**src/rtl/firebird7_in_gate1_tessent_data_mux_pkg.sv**
```systemverilog
// Shared definitions for the IJTAG/functional data mux: lane state
// encoding and the settle-counter width helper.
package firebird7_in_gate1_tessent_data_mux_pkg;

    // Per-lane source-selection state.
    typedef enum logic [1:0] {
        ST_FUNC  = 2'd0,
        ST_HOLD  = 2'd1,
        ST_IJTAG = 2'd2
    } lane_state_t;

    // Settle counter width: enough bits to hold SETTLE_CYCLES-1, never zero bits.
    function automatic int cnt_width(input int settle_cycles);
        if (settle_cycles < 1) begin
            return 1;
        end
        return (settle_cycles + 1 > 1) ? $clog2(settle_cycles + 1) : 1;
    endfunction

endpackage

```
**src/rtl/firebird7_in_gate1_tessent_data_mux_lane.sv**
```systemverilog
// One mux lane: FUNC/HOLD/IJTAG state machine, settle counter and the
// registered WIDTH-bit output. In HOLD the output freezes; the destination
// is decided by select on the cycle the counter reaches zero, so a request
// that reverts mid-settle returns the lane to where it came from.
module firebird7_in_gate1_tessent_data_mux_lane
    import firebird7_in_gate1_tessent_data_mux_pkg::*;
#(
    parameter int WIDTH         = 3,
    parameter int SETTLE_CYCLES = 2
) (
    input  logic             clk,
    input  logic             reset,
    input  logic             select,
    input  logic [WIDTH-1:0] functional_data,
    input  logic [WIDTH-1:0] ijtag_data,
    output logic [WIDTH-1:0] data,
    output logic [1:0]       state_dbg
);

    localparam int CW = cnt_width(SETTLE_CYCLES);
    localparam logic [CW-1:0] CNT_LOAD = (SETTLE_CYCLES > 0) ? CW'(SETTLE_CYCLES - 1) : '0;

    lane_state_t      state_q;
    lane_state_t      state_next;
    logic [CW-1:0]    cnt_q;
    logic [CW-1:0]    cnt_next;
    logic [WIDTH-1:0] data_q;
    logic [WIDTH-1:0] data_next;

    // Next-state, counter and output-data selection.
    always_comb begin
        state_next = state_q;
        cnt_next   = cnt_q;
        data_next  = data_q;
        unique case (state_q)
            ST_FUNC: begin
                data_next = functional_data;
                if (select) begin
                    if (SETTLE_CYCLES == 0) begin
                        state_next = ST_IJTAG;
                    end else begin
                        state_next = ST_HOLD;
                        cnt_next   = CNT_LOAD;
                    end
                end
            end
            ST_IJTAG: begin
                data_next = ijtag_data;
                if (!select) begin
                    if (SETTLE_CYCLES == 0) begin
                        state_next = ST_FUNC;
                    end else begin
                        state_next = ST_HOLD;
                        cnt_next   = CNT_LOAD;
                    end
                end
            end
            ST_HOLD: begin
                if (cnt_q == '0) begin
                    state_next = select ? ST_IJTAG : ST_FUNC;
                end else begin
                    cnt_next = cnt_q - CW'(1);
                end
            end
            default: begin
                state_next = ST_FUNC;
                cnt_next   = '0;
            end
        endcase
    end

    // State, counter and output registers; reset wins over any select change.
    always_ff @(posedge clk) begin
        if (reset) begin
            state_q <= ST_FUNC;
            cnt_q   <= '0;
            data_q  <= '0;
        end else begin
            state_q <= state_next;
            cnt_q   <= cnt_next;
            data_q  <= data_next;
        end
    end

    assign data      = data_q;
    assign state_dbg = state_q;

endmodule

```
**src/rtl/firebird7_in_gate1_tessent_data_mux_sync.sv**
```systemverilog
// Top level: unpacks the lane buses, instantiates one lane per channel,
// decodes per-lane state and ORs the HOLD flags into switch_busy.
module firebird7_in_gate1_tessent_data_mux_sync
    import firebird7_in_gate1_tessent_data_mux_pkg::*;
#(
    parameter int WIDTH         = 3,
    parameter int CHANNELS      = 2,
    parameter int SETTLE_CYCLES = 2
) (
    input  logic                      ijtag_tck,
    input  logic                      ijtag_reset,
    input  logic [CHANNELS-1:0]       ijtag_select,
    input  logic [CHANNELS*WIDTH-1:0] functional_data_in,
    input  logic [CHANNELS*WIDTH-1:0] ijtag_data_in,
    output logic [CHANNELS*WIDTH-1:0] data_out,
    output logic [CHANNELS-1:0]       ijtag_active,
    output logic                      switch_busy
);

    logic [1:0]          lane_state [CHANNELS];
    logic [CHANNELS-1:0] lane_hold;

    genvar k;
    generate
        for (k = 0; k < CHANNELS; k++) begin : g_lane
            firebird7_in_gate1_tessent_data_mux_lane #(
                .WIDTH         (WIDTH),
                .SETTLE_CYCLES (SETTLE_CYCLES)
            ) u_lane (
                .clk             (ijtag_tck),
                .reset           (ijtag_reset),
                .select          (ijtag_select[k]),
                .functional_data (functional_data_in[k*WIDTH +: WIDTH]),
                .ijtag_data      (ijtag_data_in[k*WIDTH +: WIDTH]),
                .data            (data_out[k*WIDTH +: WIDTH]),
                .state_dbg       (lane_state[k])
            );

            assign ijtag_active[k] = (lane_state[k] == ST_IJTAG);
            assign lane_hold[k]    = (lane_state[k] == ST_HOLD);
        end
    endgenerate

    assign switch_busy = |lane_hold;

endmodule

```
**config.mk**
```make
export PLATFORM = ihp-sg13g2
export DESIGN_NAME = firebird7_in_gate1_tessent_data_mux_sync
export DESIGN_NICKNAME = d
export VERILOG_FILES = /design/src/rtl/firebird7_in_gate1_tessent_data_mux_pkg.sv /design/src/rtl/firebird7_in_gate1_tessent_data_mux_lane.sv /design/src/rtl/firebird7_in_gate1_tessent_data_mux_sync.sv
export SDC_FILE = /design/constraint.sdc
export NUM_CORES = 1
export LEC_CHECK = 0
export BUFFER_PORTS_ARGS = -buffer_cell sg13g2_buf_2
export CAP_MARGIN = 20
export CORE_AREA = 18 18 81 84
export CTS_BUF_LIST = sg13g2_buf_4
export DETAILED_ROUTE_END_ITERATION = 8
export DIE_AREA = 0 0 99 102
export SLEW_MARGIN = 30
export SYNTH_ARGS = -nofsm -noshare
export SYNTH_HDL_FRONTEND = slang
export SYNTH_SLANG_ARGS = --single-unit
```
**constraint.sdc**
```tcl
create_clock -name ijtag_tck -period 0.8 [get_ports ijtag_tck]
set_input_delay 0.08 -clock ijtag_tck [delete_from_list [all_inputs] [get_ports ijtag_tck]]
set_output_delay 0.08 -clock ijtag_tck [all_outputs]
set_load 0.1 [all_outputs]
```
==> results of run 1 <==
## cell usage in the layout (no fill, tap or decap), types with 6 or more instances in the layout
| master | Yosys | layout |
|---|---|---|
| a22oi_1 | 6 | 6 |
| dfrbpq_1 | 14 | 10 |
| nor2_1 | 6 | 6 |
| buf_1 | 1 | 10 |
| buf_2 | 0 | 23 |
| tiehi | 1 | 14 |
| a21oi_1 | 10 | 10 |
| inv_1 | 6 | 6 |
| nand2_1 | 12 | 12 |
## registers in the layout, summed over array words and instances (netlist names)
name,cells
g_lane.u_lane.cnt_q,4
g_lane.u_lane.data,6
g_lane.u_lane.state_dbg,4
## worst max path at each step
| stage | startpoint | cells past startpoint | slack [ps] | end |
|---|---|---|---|---|
| floorplan | g_lane[1].u_lane.state_dbg[1] | 4 | -150 | g_lane[1].u_lane.state_dbg[1] |
| global placement | g_lane[1].u_lane.state_dbg[1] | 4 | 80 | g_lane[1].u_lane.cnt_q[0] |
| detailed placement | g_lane[1].u_lane.state_dbg[1] | 4 | 40 | g_lane[1].u_lane.cnt_q[0] |
| CTS | g_lane[1].u_lane.state_dbg[0] | 3 | -2 | switch_busy |
| global route | g_lane[1].u_lane.state_dbg[0] | 3 | -30 | switch_busy |
| finish | g_lane[1].u_lane.state_dbg[0] | 3 | 6 | switch_busy |
## Yosys cell counts, drive strengths merged
cell type	n	share of area [%]
nor3	4	3.5
xor2	2	2.0
mux2	6	7.8
a21oi	10	6.2
o21ai	2	1.2
or2	3	2.0
xnor2	2	2.0
nand2	12	5.9
dfrbpq	14	47
tiehi	1	0.49
a22oi	6	4.4
nor2b	8	5.9
nor2	6	3.0
inv	6	2.2
buf	3	6.7
## metal layers
metal	routed length [um]	vias to the layer above
Metal4	60	0
Metal5	0	-
Metal1	-	382
Metal3	787	8
Metal2	1737	276
## area by class of cell
type / count / area [um2] / area share (%)
Timing Repair Buffer: 36 / 417.3 / 21.60
Inverter: 6 / 32.66 / 1.690
Sequential cell: 14 / 693.1 / 35.87
Tie cell: 14 / 101.6 / 5.258
Clock buffer: 3 / 43.55 / 2.254
Multi-Input combinational cell: 61 / 644.1 / 33.33
## power by group
group	total [mW]	internal [mW]	switching, mW
Sequential	1.02	1.00	0.0214
Clock	0.275	0.138	0.137
Combinational	0.359	0.144	0.215
## what timing repair did
item	in CTS	in global routing
resized for setup	2	1
endpoints found under the setup margin	2	6
setup buffers	5	2
pin swaps	1	0
hold endpoints to repair	0	0
## stage by stage
| step | setup TNS, ps | area (um2) | instances | utilization (%) | power (mW) |
|---|---|---|---|---|---|
| after floorplan | -293.8 | 1566 | 98 | - | 1.274 |
| after global placement | 0 | 1831 | 124 | 45.66 | 1.375 |
| after detailed placement | 0 | 1831 | 124 | 45.66 | 1.381 |
| after CTS | -2.235 | 1916 | 132 | 47.78 | 1.666 |
| after global routing | -31.36 | 1932 | 134 | 48.19 | 1.719 |
| final | 0 | 1932 | 134 | 48.19 | 1.657 |
## kinds of logic after synthesis
family / Yosys count / synth area share (%)
other cells: 1 / 0.4945
xor+xnor: 4 / 3.956
buf+inv: 9 / 8.901
compound gates: 18 / 11.85
simple gates: 33 / 20.28
mux: 6 / 7.789
flops: 14 / 46.73
==> out/qor.json, run 1 <==
{
  "run_status": {"value": "completed"},
  "r2r.worst_path.cells": {"value": 5},
  "post_route_cells_drive_above_1_share": {"value": 32.09, "unit": "%"},
  "largest_net_degree_at_the_start_of_global_routing": {"value": 9},
  "first_iter_violations": {"value": 28},
  "leakage_power": {"value": 138.7, "unit": "nW"},
  "synthesis.instances": {"value": 85},
  "path_class": {"value": "register to output port"},
  "boundaryPins": {"value": 25},
  "clk-insertion-delay-late": {"value": 170, "unit": "ps"},
  "cts_tree": {"value": "built"},
  "placement.io_buffers": {"value": 24},
  "post_cts_hold_buffer_count": {"value": 0},
  "path_buf_inv": {"value": 1},
  "synth-seq-area-share": {"value": 46.73, "unit": "%"},
  "fin_hold_ws": {"value": 91.24, "unit": "ps"},
  "critPathArrivalTime": {"value": 710, "unit": "ps"},
  "syn2layout_area_growth": {"value": 31.64, "unit": "%"},
  "floorplan.die_area": {"value": 10100, "unit": "um2"},
  "cts.htree.levels": {"value": 1},
  "rows": {"value": 17},
  "cts_buffers": {"value": 3},
  "hold_class": {"value": "primary input to register"},
  "post_syn_area": {"value": 1468, "unit": "um2"},
  "final_max_slew_viol_count": {"value": 0},
  "chipHeight": {"value": 102, "unit": "um"},
  "synth.avg_cell_area": {"value": 17.27, "unit": "um2"},
  "worst_setup_path_start_kind": {"value": "register"},
  "number_of_distinct_library_cells_after_synthesis": {"value": 20},
  "r2r_end": {"value": "g_lane[1].u_lane.state_dbg[1]"},
  "avgRoutedWirePerCell": {"value": 19.29, "unit": "um"},
  "worst-slew-pin-transition": {"value": 214.2, "unit": "ps"},
  "grt_overflow": {"value": 0},
  "post-route-worst-setup-slack": {"value": 6.496, "unit": "ps"},
  "worst_slack_at_placement": {"value": 42.81, "unit": "ps"},
  "number_of_antenna_violations_at_the_first_check_in_global_routing": {"value": 0},
  "worstReg2RegStart": {"value": "g_lane[1].u_lane.state_dbg[0]"},
  "global_route.peak_usage_layer": {"value": "Metal2"},
  "critPathCaptureType": {"value": "output port"},
  "fillCellCount": {"value": 257},
  "cts.sinks": {"value": 14},
  "grt_first_pass_wirelength": {"value": 4.147, "unit": "mm"},
  "finalSetupViolCount": {"value": 0},
  "dr_drc_count": {"value": 0},
  "initial_core_utilization": {"value": 36.61, "unit": "%"},
  "skew": {"value": 1.452, "unit": "ps"},
  "r2r_setup_slack": {"value": 50, "unit": "ps"},
  "maximum_achievable_frequency": {"value": 1.260, "unit": "GHz"},
  "final_min_period_over_clock_period": {"value": 99.19, "unit": "%"},
  "fanout_violations": {"value": 0},
  "grt.metal4_usage": {"value": 0, "unit": "%"},
  "num_vias": {"value": 666},
  "hold_viol": {"value": 0},
  "die_w": {"value": 99, "unit": "um"},
  "number_of_global_route_vias_before_repair": {"value": 668},
  "grt_setup_unrepaired": {"value": "true"},
  "root_buffer": {"value": "buf_4"},
  "hpwlAfterDp": {"value": 2.108, "unit": "mm"},
  "drtAntennaViolNets": {"value": 0},
  "post-route-min-period": {"value": 793.5, "unit": "ps"},
  "antenna_cells_inserted": {"value": 0},
  "vdd_ir_drop_max": {"value": 13.06, "unit": "mV"},
  "gp_congestion": {"value": 0.4499},
  "worst_ep_required": {"value": 720, "unit": "ps"},
  "hold_end": {"value": "g_lane[1].u_lane.data[0]"},
  "number_of_synthesized_register_bits": {"value": 14},
  "num-nets-final": {"value": 152},
  "worst_hold_startpoint": {"value": "ijtag_reset"},
  "crit_path_top_delay_cell": {"value": "dfrbpq_2"},
  "min_delay_path_depth": {"value": 2},
  "cp_top_family": {"value": "simple AND/OR/NAND/NOR gates"},
  "timing.critical_path.fanout_max": {"value": 3},
  "cpPeakStageDelay": {"value": 200, "unit": "ps"},
  "drv_cap": {"value": 0},
  "wirelength": {"value": 2.585, "unit": "mm"},
  "ys_warn_count": {"value": 1},
  "crit_chain": {"value": "nor2b_2, or2_2, buf_16"},
  "clock_tree.buffer_depth": {"value": 2},
  "groute.layer.metal3.usage": {"value": 4.125, "unit": "%"},
  "drt-pass1-iter-count": {"value": 4},
  "grt_use_metal2": {"value": 11.75, "unit": "%"},
  "pwr_density_cell": {"value": 857.6, "unit": "nW/um2"},
  "worst_setup_hold_path_clk_slew": {"value": 50, "unit": "ps"},
  "grt_use_total": {"value": 3.765, "unit": "%"},
  "avgViaCountPerCell": {"value": 4.970},
  "max_slew_margin": {"value": 91.46, "unit": "%"},
  "tapCellCount": {"value": 0},
  "core": {"value": 4010, "unit": "um2"}
}
Power figures use the tool's default switching activity.
==> run 2, diff against run 1 <==
--- a/config.mk
+++ b/config.mk
@@ -11,6 +11,7 @@
 export CTS_BUF_LIST = sg13g2_buf_4
 export DETAILED_ROUTE_END_ITERATION = 8
 export DIE_AREA = 0 0 99 102
+export HOLD_SLACK_MARGIN = 0.12
 export SLEW_MARGIN = 30
 export SYNTH_ARGS = -nofsm -noshare
 export SYNTH_HDL_FRONTEND = slang
==> run 2 against run 1 <==
Effect of this change: non-clock buffer count up 3; clock skew down 0.97 ps; count of clock-buffer cells in the layout is the same; worst setup slack about the same; sequential share of layout area decreased by 0.89 points; critical path type unchanged; largest cell class unchanged.
==> out/qor.json, run 2 (synthesis results as in run 1) <==
{
  "max_slew_margin": {"value": 91.46, "unit": "%", "change": "unchanged"},
  "antenna_cells_inserted": {"value": 0, "change": "unchanged"},
  "avgViaCountPerCell": {"value": 4.964, "change": "was 4.970"},
  "vdd_ir_drop_max": {"value": 13.06, "unit": "mV", "change": "about the same"},
  "cts.sinks": {"value": 14, "change": "unchanged"},
  "postLayoutCellArea": {"value": 1981, "unit": "um2", "change": "was 1932 um2"},
  "drtAntennaViolNets": {"value": 0, "change": "unchanged"},
  "crit_chain": {"value": "nor2b_2, or2_2, buf_16", "change": "unchanged"},
  "grt_first_pass_wirelength": {"value": 4.226, "unit": "mm", "change": "was 4.147 mm"},
  "first_iter_violations": {"value": 26, "change": "was 28"},
  "postPlaceCellArea": {"value": 1831, "unit": "um2", "change": "unchanged"},
  "highest_count_cells_in_the_layout_ignoring_fill_and_taps": {"value": "buf_2 (23), tiehi (14), nand2_1 (12)", "change": "unchanged"},
  "grt_use_total": {"value": 3.828, "unit": "%", "change": "was 3.765%"},
  "largest_register_ffs": {"value": 6, "change": "unchanged"},
  "fanout_violations": {"value": 0, "change": "unchanged"},
  "placement.io_buffers": {"value": 24, "change": "unchanged"},
  "maximum_achievable_frequency": {"value": 1.261, "unit": "GHz", "change": "was 1.260 GHz"},
  "worst_setup_path_start_kind": {"value": "register", "change": "unchanged"},
  "final_min_period_over_clock_period": {"value": 99.13, "unit": "%", "change": "was 99.19%"},
  "post_route_cells_drive_above_1_share": {"value": 31.39, "unit": "%", "change": "was 32.09%"},
  "cts_buffers": {"value": 3, "change": "unchanged"},
  "commonest_non_fill_non_tap_cell_in_the_layout": {"value": "buf_2", "change": "unchanged"},
  "post-route-worst-setup-slack": {"value": 6.958, "unit": "ps", "change": "was 6.496 ps"},
  "post-layout-total-power": {"value": 1.668, "unit": "mW", "change": "was 1.657 mW"},
  "die_w": {"value": 99, "unit": "um", "change": "unchanged"},
  "core": {"value": 4010, "unit": "um2", "change": "unchanged"},
  "largest_net_degree_at_the_start_of_global_routing": {"value": 8, "change": "was 9"},
  "metal3_length": {"value": 829, "unit": "um", "change": "was 787 um"},
  "worstReg2RegStart": {"value": "g_lane[1].u_lane.state_dbg[0]", "change": "unchanged"},
  "avgRoutedWirePerCell": {"value": 19.14, "unit": "um", "change": "was 19.29 um"},
  "final_max_slew_viol_count": {"value": 0, "change": "unchanged"},
  "finalSetupViolCount": {"value": 0, "change": "unchanged"},
  "wl_metal4": {"value": 49, "unit": "um", "change": "was 60 um"},
  "worst-slew-pin-transition": {"value": 214.2, "unit": "ps", "change": "about the same"},
  "worst_setup_hold_path_clk_slew": {"value": 50, "unit": "ps", "change": "about the same"},
  "pwr_density_cell": {"value": 842.0, "unit": "nW/um2", "change": "was 857.6 nW/um2"},
  "cts_tree": {"value": "built", "change": "unchanged"},
  "drv_cap": {"value": 0, "change": "unchanged"},
  "final_core_util": {"value": 49.41, "unit": "%", "change": "was 48.19%"},
  "worst_hold_startpoint": {"value": "functional_data_in[5]", "change": "was ijtag_reset"},
  "worst_ep_required": {"value": 720, "unit": "ps", "change": "about the same"},
  "grt_overflow": {"value": 0, "change": "unchanged"},
  "clock_tree.buffer_depth": {"value": 2, "change": "unchanged"},
  "clk-insertion-delay-late": {"value": 170, "unit": "ps", "change": "about the same"},
  "syn2layout_area_growth": {"value": 34.98, "unit": "%", "change": "was 31.64%"},
  "fin_hold_ws": {"value": 198.2, "unit": "ps", "change": "was 91.24 ps"},
  "critPathCaptureType": {"value": "output port", "change": "unchanged"},
  "number_of_antenna_violations_at_the_first_check_in_global_routing": {"value": 0, "change": "unchanged"},
  "cp_top_family": {"value": "simple AND/OR/NAND/NOR gates", "change": "unchanged"},
  "chipHeight": {"value": 102, "unit": "um", "change": "unchanged"},
  "initial_core_utilization": {"value": 36.61, "unit": "%", "change": "unchanged"},
  "num_vias": {"value": 680, "change": "was 666"},
  "leakage_power": {"value": 138.0, "unit": "nW", "change": "was 138.7 nW"},
  "drt-metal2-wl": {"value": 1.743, "unit": "mm", "change": "was 1.737 mm"},
  "skew": {"value": 0.4843, "unit": "ps", "change": "was 1.452 ps"},
  "drt-pass1-iter-count": {"value": 4, "change": "unchanged"},
  "cpPeakStageDelay": {"value": 200, "unit": "ps", "change": "about the same"},
  "path_buf_inv": {"value": 1, "change": "unchanged"},
  "dr_drc_count": {"value": 0, "change": "unchanged"},
  "root_buffer": {"value": "buf_4", "change": "unchanged"},
  "source_of_the_critical_timing_path": {"value": "g_lane[1].u_lane.state_dbg[0]", "change": "unchanged"},
  "fillCellCount": {"value": 248, "change": "was 257"},
  "gp_congestion": {"value": 0.4499, "change": "unchanged"},
  "post-route-min-period": {"value": 793.0, "unit": "ps", "change": "was 793.5 ps"},
  "hold_class": {"value": "primary input to register", "change": "unchanged"},
  "floorplan.die_area": {"value": 10100, "unit": "um2", "change": "unchanged"},
  "timing.critical_path.fanout_max": {"value": 3, "change": "unchanged"},
  "num-nets-final": {"value": 155, "change": "was 152"},
  "path_class": {"value": "register to output port", "change": "unchanged"},
  "rows": {"value": 17, "change": "unchanged"},
  "crit_path_top_delay_cell": {"value": "dfrbpq_2", "change": "unchanged"},
  "tapCellCount": {"value": 0, "change": "unchanged"},
  "run_status": {"value": "completed", "change": "unchanged"},
  "hold_viol": {"value": 0, "change": "unchanged"},
  "worst_slack_at_placement": {"value": 42.81, "unit": "ps", "change": "unchanged"},
  "grt_setup_unrepaired": {"value": "true", "change": "unchanged"},
  "boundaryPins": {"value": 25, "change": "unchanged"},
  "cts.htree.levels": {"value": 1, "change": "unchanged"},
  "number_of_global_route_vias_before_repair": {"value": 684, "change": "was 668"},
  "critPathArrivalTime": {"value": 710, "unit": "ps", "change": "about the same"},
  "hpwlAfterDp": {"value": 2.108, "unit": "mm", "change": "unchanged"},
  "wirelength": {"value": 2.622, "unit": "mm", "change": "was 2.585 mm"}
}
run 2: cell types whose count changed in the layout (fill, tap and decap cells not counted):
cell / delta
dlygate4sd3_1: +3
run 2: final cells by class:
type / instances / area [um2] / share of cell area, %
Clock buffer: 3 / 43.55 / 2.198
Inverter: 6 / 32.66 / 1.648
Multi-Input combinational cell: 61 / 644.1 / 32.51
Sequential cell: 14 / 693.1 / 34.98
Tie cell: 14 / 101.6 / 5.128
Timing Repair Buffer: 39 / 466.3 / 23.53
run 2: power by group:
| part | switching (mW) | internal (mW) |
|---|---|---|
| combinational | 0.217 | 0.152 |
| sequential | 0.0213 | 1.00 |
| clock | 0.139 | 0.138 |
run 2: stage by stage:
step | std cells | setup TNS, ps
final | 137 | 0
after global routing | 137 | -31.36
after CTS | 135 | -2.235
after detailed placement | 124 | 0
after global placement | 124 | 0
after floorplan | 98 | -293.8
run 2: metal layers:
| layer | vias up | track usage, % | share of wire, % |
|---|---|---|---|
| Metal1 | 386 | - | - |
| Metal2 | 286 | 11.75 | 66 |
| Metal3 | 8 | 4.348 | 32 |
| Metal4 | 0 | 0 | 1.9 |
| Metal5 | - | 0 | 0 |
run 2: worst register-to-register path, stage delays in order, from the launching register on:
cell and delay, ps:
dfrbpq_2 200, buf_1 90, nor2b_2 100, buf_1 100, a21oi_1 30, nor3_1 90
run 2: path summary, 6_finish.rpt:
| path | slack (ps) | to | cells after the start |
|---|---|---|---|
| worst max-delay path | 7 | switch_busy | 3 |
| worst min-delay path | 200 | g_lane[1].u_lane.data[2] | 4 |
| worst max register to register | 50 | g_lane[1].u_lane.state_dbg[1] | 5 |
| worst min register to register | 300 | g_lane[1].u_lane.data[0] | 2 |
run 2: timing repair:
action	4_1_cts	5_1_grt
hold buffers	3	0
hold endpoints to repair	8	0
gates resized for setup	2	1
pin swaps	1	0
setup endpoints to repair	2	6
setup buffers	5	2
==> run 3, diff against run 2 <==
--- a/config.mk
+++ b/config.mk
@@ -12,6 +12,7 @@
 export DETAILED_ROUTE_END_ITERATION = 8
 export DIE_AREA = 0 0 99 102
 export HOLD_SLACK_MARGIN = 0.12
+export SETUP_SLACK_MARGIN = 0.1
 export SLEW_MARGIN = 30
 export SYNTH_ARGS = -nofsm -noshare
 export SYNTH_HDL_FRONTEND = slang
==> run 3 against run 2 <==
Effect of this change: clock skew barely moved; critical path depth is the same; register-to-register slack barely moved; sequential power is essentially flat; non-clock buffer count increased by 2; die area stayed put; wire length rose by 6.4%; worst setup slack improved by 6.9 ps; count of clock-buffer cells in the layout stayed put; design area up 4.6%; first-iteration DRC count increased by 7.7%; utilization up 2.3 points.
==> out/qor.json, run 3 (synthesis results as in run 1) <==
{
  "path_class": {"value": "register to output port", "change": "unchanged"},
  "rows": {"value": 17, "change": "unchanged"},
  "max_slew_margin": {"value": 91.29, "unit": "%", "change": "was 91.46%"},
  "hold_end": {"value": "g_lane[1].u_lane.cnt_q[0]", "change": "was g_lane[1].u_lane.data[2]"},
  "cts.htree.levels": {"value": 1, "change": "unchanged"},
  "chipHeight": {"value": 102, "unit": "um", "change": "unchanged"},
  "gp_congestion": {"value": 0.4489, "change": "was 0.4499"},
  "grt_setup_unrepaired": {"value": "true", "change": "unchanged"},
  "hold_viol": {"value": 0, "change": "unchanged"},
  "die_w": {"value": 99, "unit": "um", "change": "unchanged"},
  "core": {"value": 4010, "unit": "um2", "change": "unchanged"},
  "fillCellCount": {"value": 225, "change": "was 248"},
  "critPathArrivalTime": {"value": 710, "unit": "ps", "change": "about the same"},
  "worst-slew-pin-transition": {"value": 218.3, "unit": "ps", "change": "was 214.2 ps"},
  "run_status": {"value": "completed", "change": "unchanged"},
  "placement.io_buffers": {"value": 24, "change": "unchanged"},
  "grt_overflow": {"value": 0, "change": "unchanged"},
  "post-route-worst-setup-slack": {"value": 13.86, "unit": "ps", "change": "was 6.958 ps"},
  "drv_cap": {"value": 0, "change": "unchanged"},
  "fanout_violations": {"value": 0, "change": "unchanged"},
  "worst_slack_at_placement": {"value": 47.42, "unit": "ps", "change": "was 42.81 ps"},
  "worst_hold_startpoint": {"value": "ijtag_select[1]", "change": "was functional_data_in[5]"},
  "cts.sinks": {"value": 14, "change": "unchanged"},
  "r2r.worst_path.cells": {"value": 5, "change": "unchanged"},
  "num-nets-final": {"value": 157, "change": "was 155"},
  "grt_use_total": {"value": 3.974, "unit": "%", "change": "was 3.828%"},
  "skew": {"value": 0.2306, "unit": "ps", "change": "was 0.4843 ps"},
  "number_of_global_route_vias_before_repair": {"value": 726, "change": "was 684"},
  "largest_register_ffs": {"value": 6, "change": "unchanged"},
  "wirelength": {"value": 2.791, "unit": "mm", "change": "was 2.622 mm"},
  "layoutNonFillerInstCount": {"value": 139, "change": "was 137"},
  "first_iter_violations": {"value": 28, "change": "was 26"},
  "antenna_cells_inserted": {"value": 0, "change": "unchanged"},
  "worst_ep_required": {"value": 720, "unit": "ps", "change": "about the same"},
  "worstReg2RegStart": {"value": "g_lane[1].u_lane.state_dbg[1]", "change": "was g_lane[1].u_lane.state_dbg[0]"},
  "drtAntennaViolNets": {"value": 0, "change": "unchanged"},
  "num_vias": {"value": 687, "change": "was 680"},
  "highest_count_cells_in_the_layout_ignoring_fill_and_taps": {"value": "buf_2 (22), tiehi (14), dfrbpq_2 (10)", "change": "was buf_2 (23), tiehi (14), nand2_1 (12)"},
  "commonest_non_fill_non_tap_cell_in_the_layout": {"value": "buf_2", "change": "unchanged"},
  "min_delay_path_depth": {"value": 3, "change": "was 4"},
  "cts_buffers": {"value": 3, "change": "unchanged"},
  "final_min_period_over_clock_period": {"value": 98.27, "unit": "%", "change": "was 99.13%"},
  "timing.critical_path.fanout_max": {"value": 2, "change": "was 3"},
  "worst_setup_hold_path_clk_slew": {"value": 50, "unit": "ps", "change": "about the same"},
  "r2r_end": {"value": "g_lane[1].u_lane.data[2]", "change": "was g_lane[1].u_lane.state_dbg[1]"},
  "numPlacedInstances": {"value": 124, "change": "unchanged"},
  "initial_core_utilization": {"value": 36.61, "unit": "%", "change": "unchanged"},
  "final_max_slew_viol_count": {"value": 0, "change": "unchanged"},
  "pwr_density_cell": {"value": 820.8, "unit": "nW/um2", "change": "was 842.0 nW/um2"},
  "finalSetupViolCount": {"value": 0, "change": "unchanged"},
  "worst_setup_path_start_kind": {"value": "register", "change": "unchanged"},
  "largest_net_degree_at_the_start_of_global_routing": {"value": 8, "change": "unchanged"},
  "clk-insertion-delay-late": {"value": 170, "unit": "ps", "change": "about the same"},
  "cts_tree": {"value": "built", "change": "unchanged"},
  "root_buffer": {"value": "buf_4", "change": "unchanged"},
  "syn2layout_area_growth": {"value": 41.16, "unit": "%", "change": "was 34.98%"},
  "vdd_ir_drop_max": {"value": 8.037, "unit": "mV", "change": "was 13.06 mV"},
  "hpwlAfterDp": {"value": 2.051, "unit": "mm", "change": "was 2.108 mm"},
  "grt_first_pass_wirelength": {"value": 4.399, "unit": "mm", "change": "was 4.226 mm"},
  "post-route-min-period": {"value": 786.1, "unit": "ps", "change": "was 793.0 ps"},
  "avgRoutedWirePerCell": {"value": 20.08, "unit": "um", "change": "was 19.14 um"},
  "number_of_antenna_violations_at_the_first_check_in_global_routing": {"value": 0, "change": "unchanged"},
  "avgViaCountPerCell": {"value": 4.942, "change": "was 4.964"},
  "critPathCaptureType": {"value": "output port", "change": "unchanged"},
  "r2r_setup_slack": {"value": 40, "unit": "ps", "change": "was 50 ps"},
  "floorplan.die_area": {"value": 10100, "unit": "um2", "change": "unchanged"},
  "tapCellCount": {"value": 0, "change": "unchanged"},
  "post_route_cells_drive_above_1_share": {"value": 44.60, "unit": "%", "change": "was 31.39%"},
  "dr_drc_count": {"value": 0, "change": "unchanged"},
  "leakage_power": {"value": 138.2, "unit": "nW", "change": "was 138.0 nW"},
  "clock_tree.buffer_depth": {"value": 2, "change": "unchanged"},
  "drt-pass1-iter-count": {"value": 4, "change": "unchanged"},
  "maximum_achievable_frequency": {"value": 1.272, "unit": "GHz", "change": "was 1.261 GHz"},
  "hold_class": {"value": "primary input to register", "change": "unchanged"},
  "boundaryPins": {"value": 25, "change": "unchanged"}
}
==> run 3: changes by cell type in the layout (fill, tap and decap cells not counted), moves of 2 or more <==
cell	previous run	this run
a21oi_2	0	4
dfrbpq_1	10	4
buf_4	3	5
a21oi_1	10	6
dfrbpq_2	4	10
nand2_1	12	8
buf_8	0	3
nand2_2	0	4
==> run 3: worst max-delay path by stage <==
stage                                               end  slack [ps]                          start  cells past startpoint
after CTS                                   switch_busy           1  g_lane[1].u_lane.state_dbg[0]                      3
after global routing                        switch_busy         -30  g_lane[1].u_lane.state_dbg[0]                      3
after detailed placement      g_lane[0].u_lane.cnt_q[0]          50  g_lane[0].u_lane.state_dbg[1]                      4
after floorplan           g_lane[1].u_lane.state_dbg[1]        -150  g_lane[1].u_lane.state_dbg[1]                      4
final                                       switch_busy          10  g_lane[0].u_lane.state_dbg[0]                      3
after global placement        g_lane[0].u_lane.cnt_q[1]         100  g_lane[0].u_lane.state_dbg[1]                      4
==> run 3: what timing repair did <==
item,CTS,global route
hold buffers,3,0
endpoints found under the hold margin,8,0
gates resized for setup,4,16
setup endpoints to repair,9,17
setup buffers,6,3
pin swaps,1,3
==> run 3: layout make-up <==
cell class	count	area, um2	area share (%)
clock buffer	3	43.55	2.102
timing repair buffer	41	504.4	24.34
multi-input combinational	61	684.0	33.01
inverter	6	34.47	1.664
sequential	14	704.0	33.98
tie	14	101.6	4.904
==> run 3: power by group <==
group | total [mW] | switching [mW] | internal [mW]
registers | 1.03 | 0.0207 | 1.01
clock network | 0.280 | 0.141 | 0.138
logic | 0.392 | 0.229 | 0.163
total | 1.70 | 0.391 | 1.31
==> run 3: critical path, cell delays in order (launching register included) <==
cell and delay (ps):
dfrbpq_2 190, nor2b_2 90, or2_2 150, buf_16 100
==> run 3: metal layers <==
layer   up-vias  track usage [%]  wire length (um)
Metal1      391                -                 -
Metal2      286            11.66              1861
Metal3       10            4.942               865
Metal4        0                0                64
Metal5        -                0                 0
==> run 3: metrics by stage <==
stage          power, mW  instance area [um2]  hold WS (ps)  TNS (ps)  util (%)
2_1_floorplan      1.282                 1577         136.0    -293.8         -
5_1_grt            1.767                 2072         187.9    -77.35     51.67
3_5_place_dp       1.384                 1807         275.9         0     45.07
4_1_cts            1.681                 1961         162.4         0     48.91
6_report           1.701                 2072         178.7         0     51.67
3_3_place_gp       1.378                 1807         270.1         0     45.07
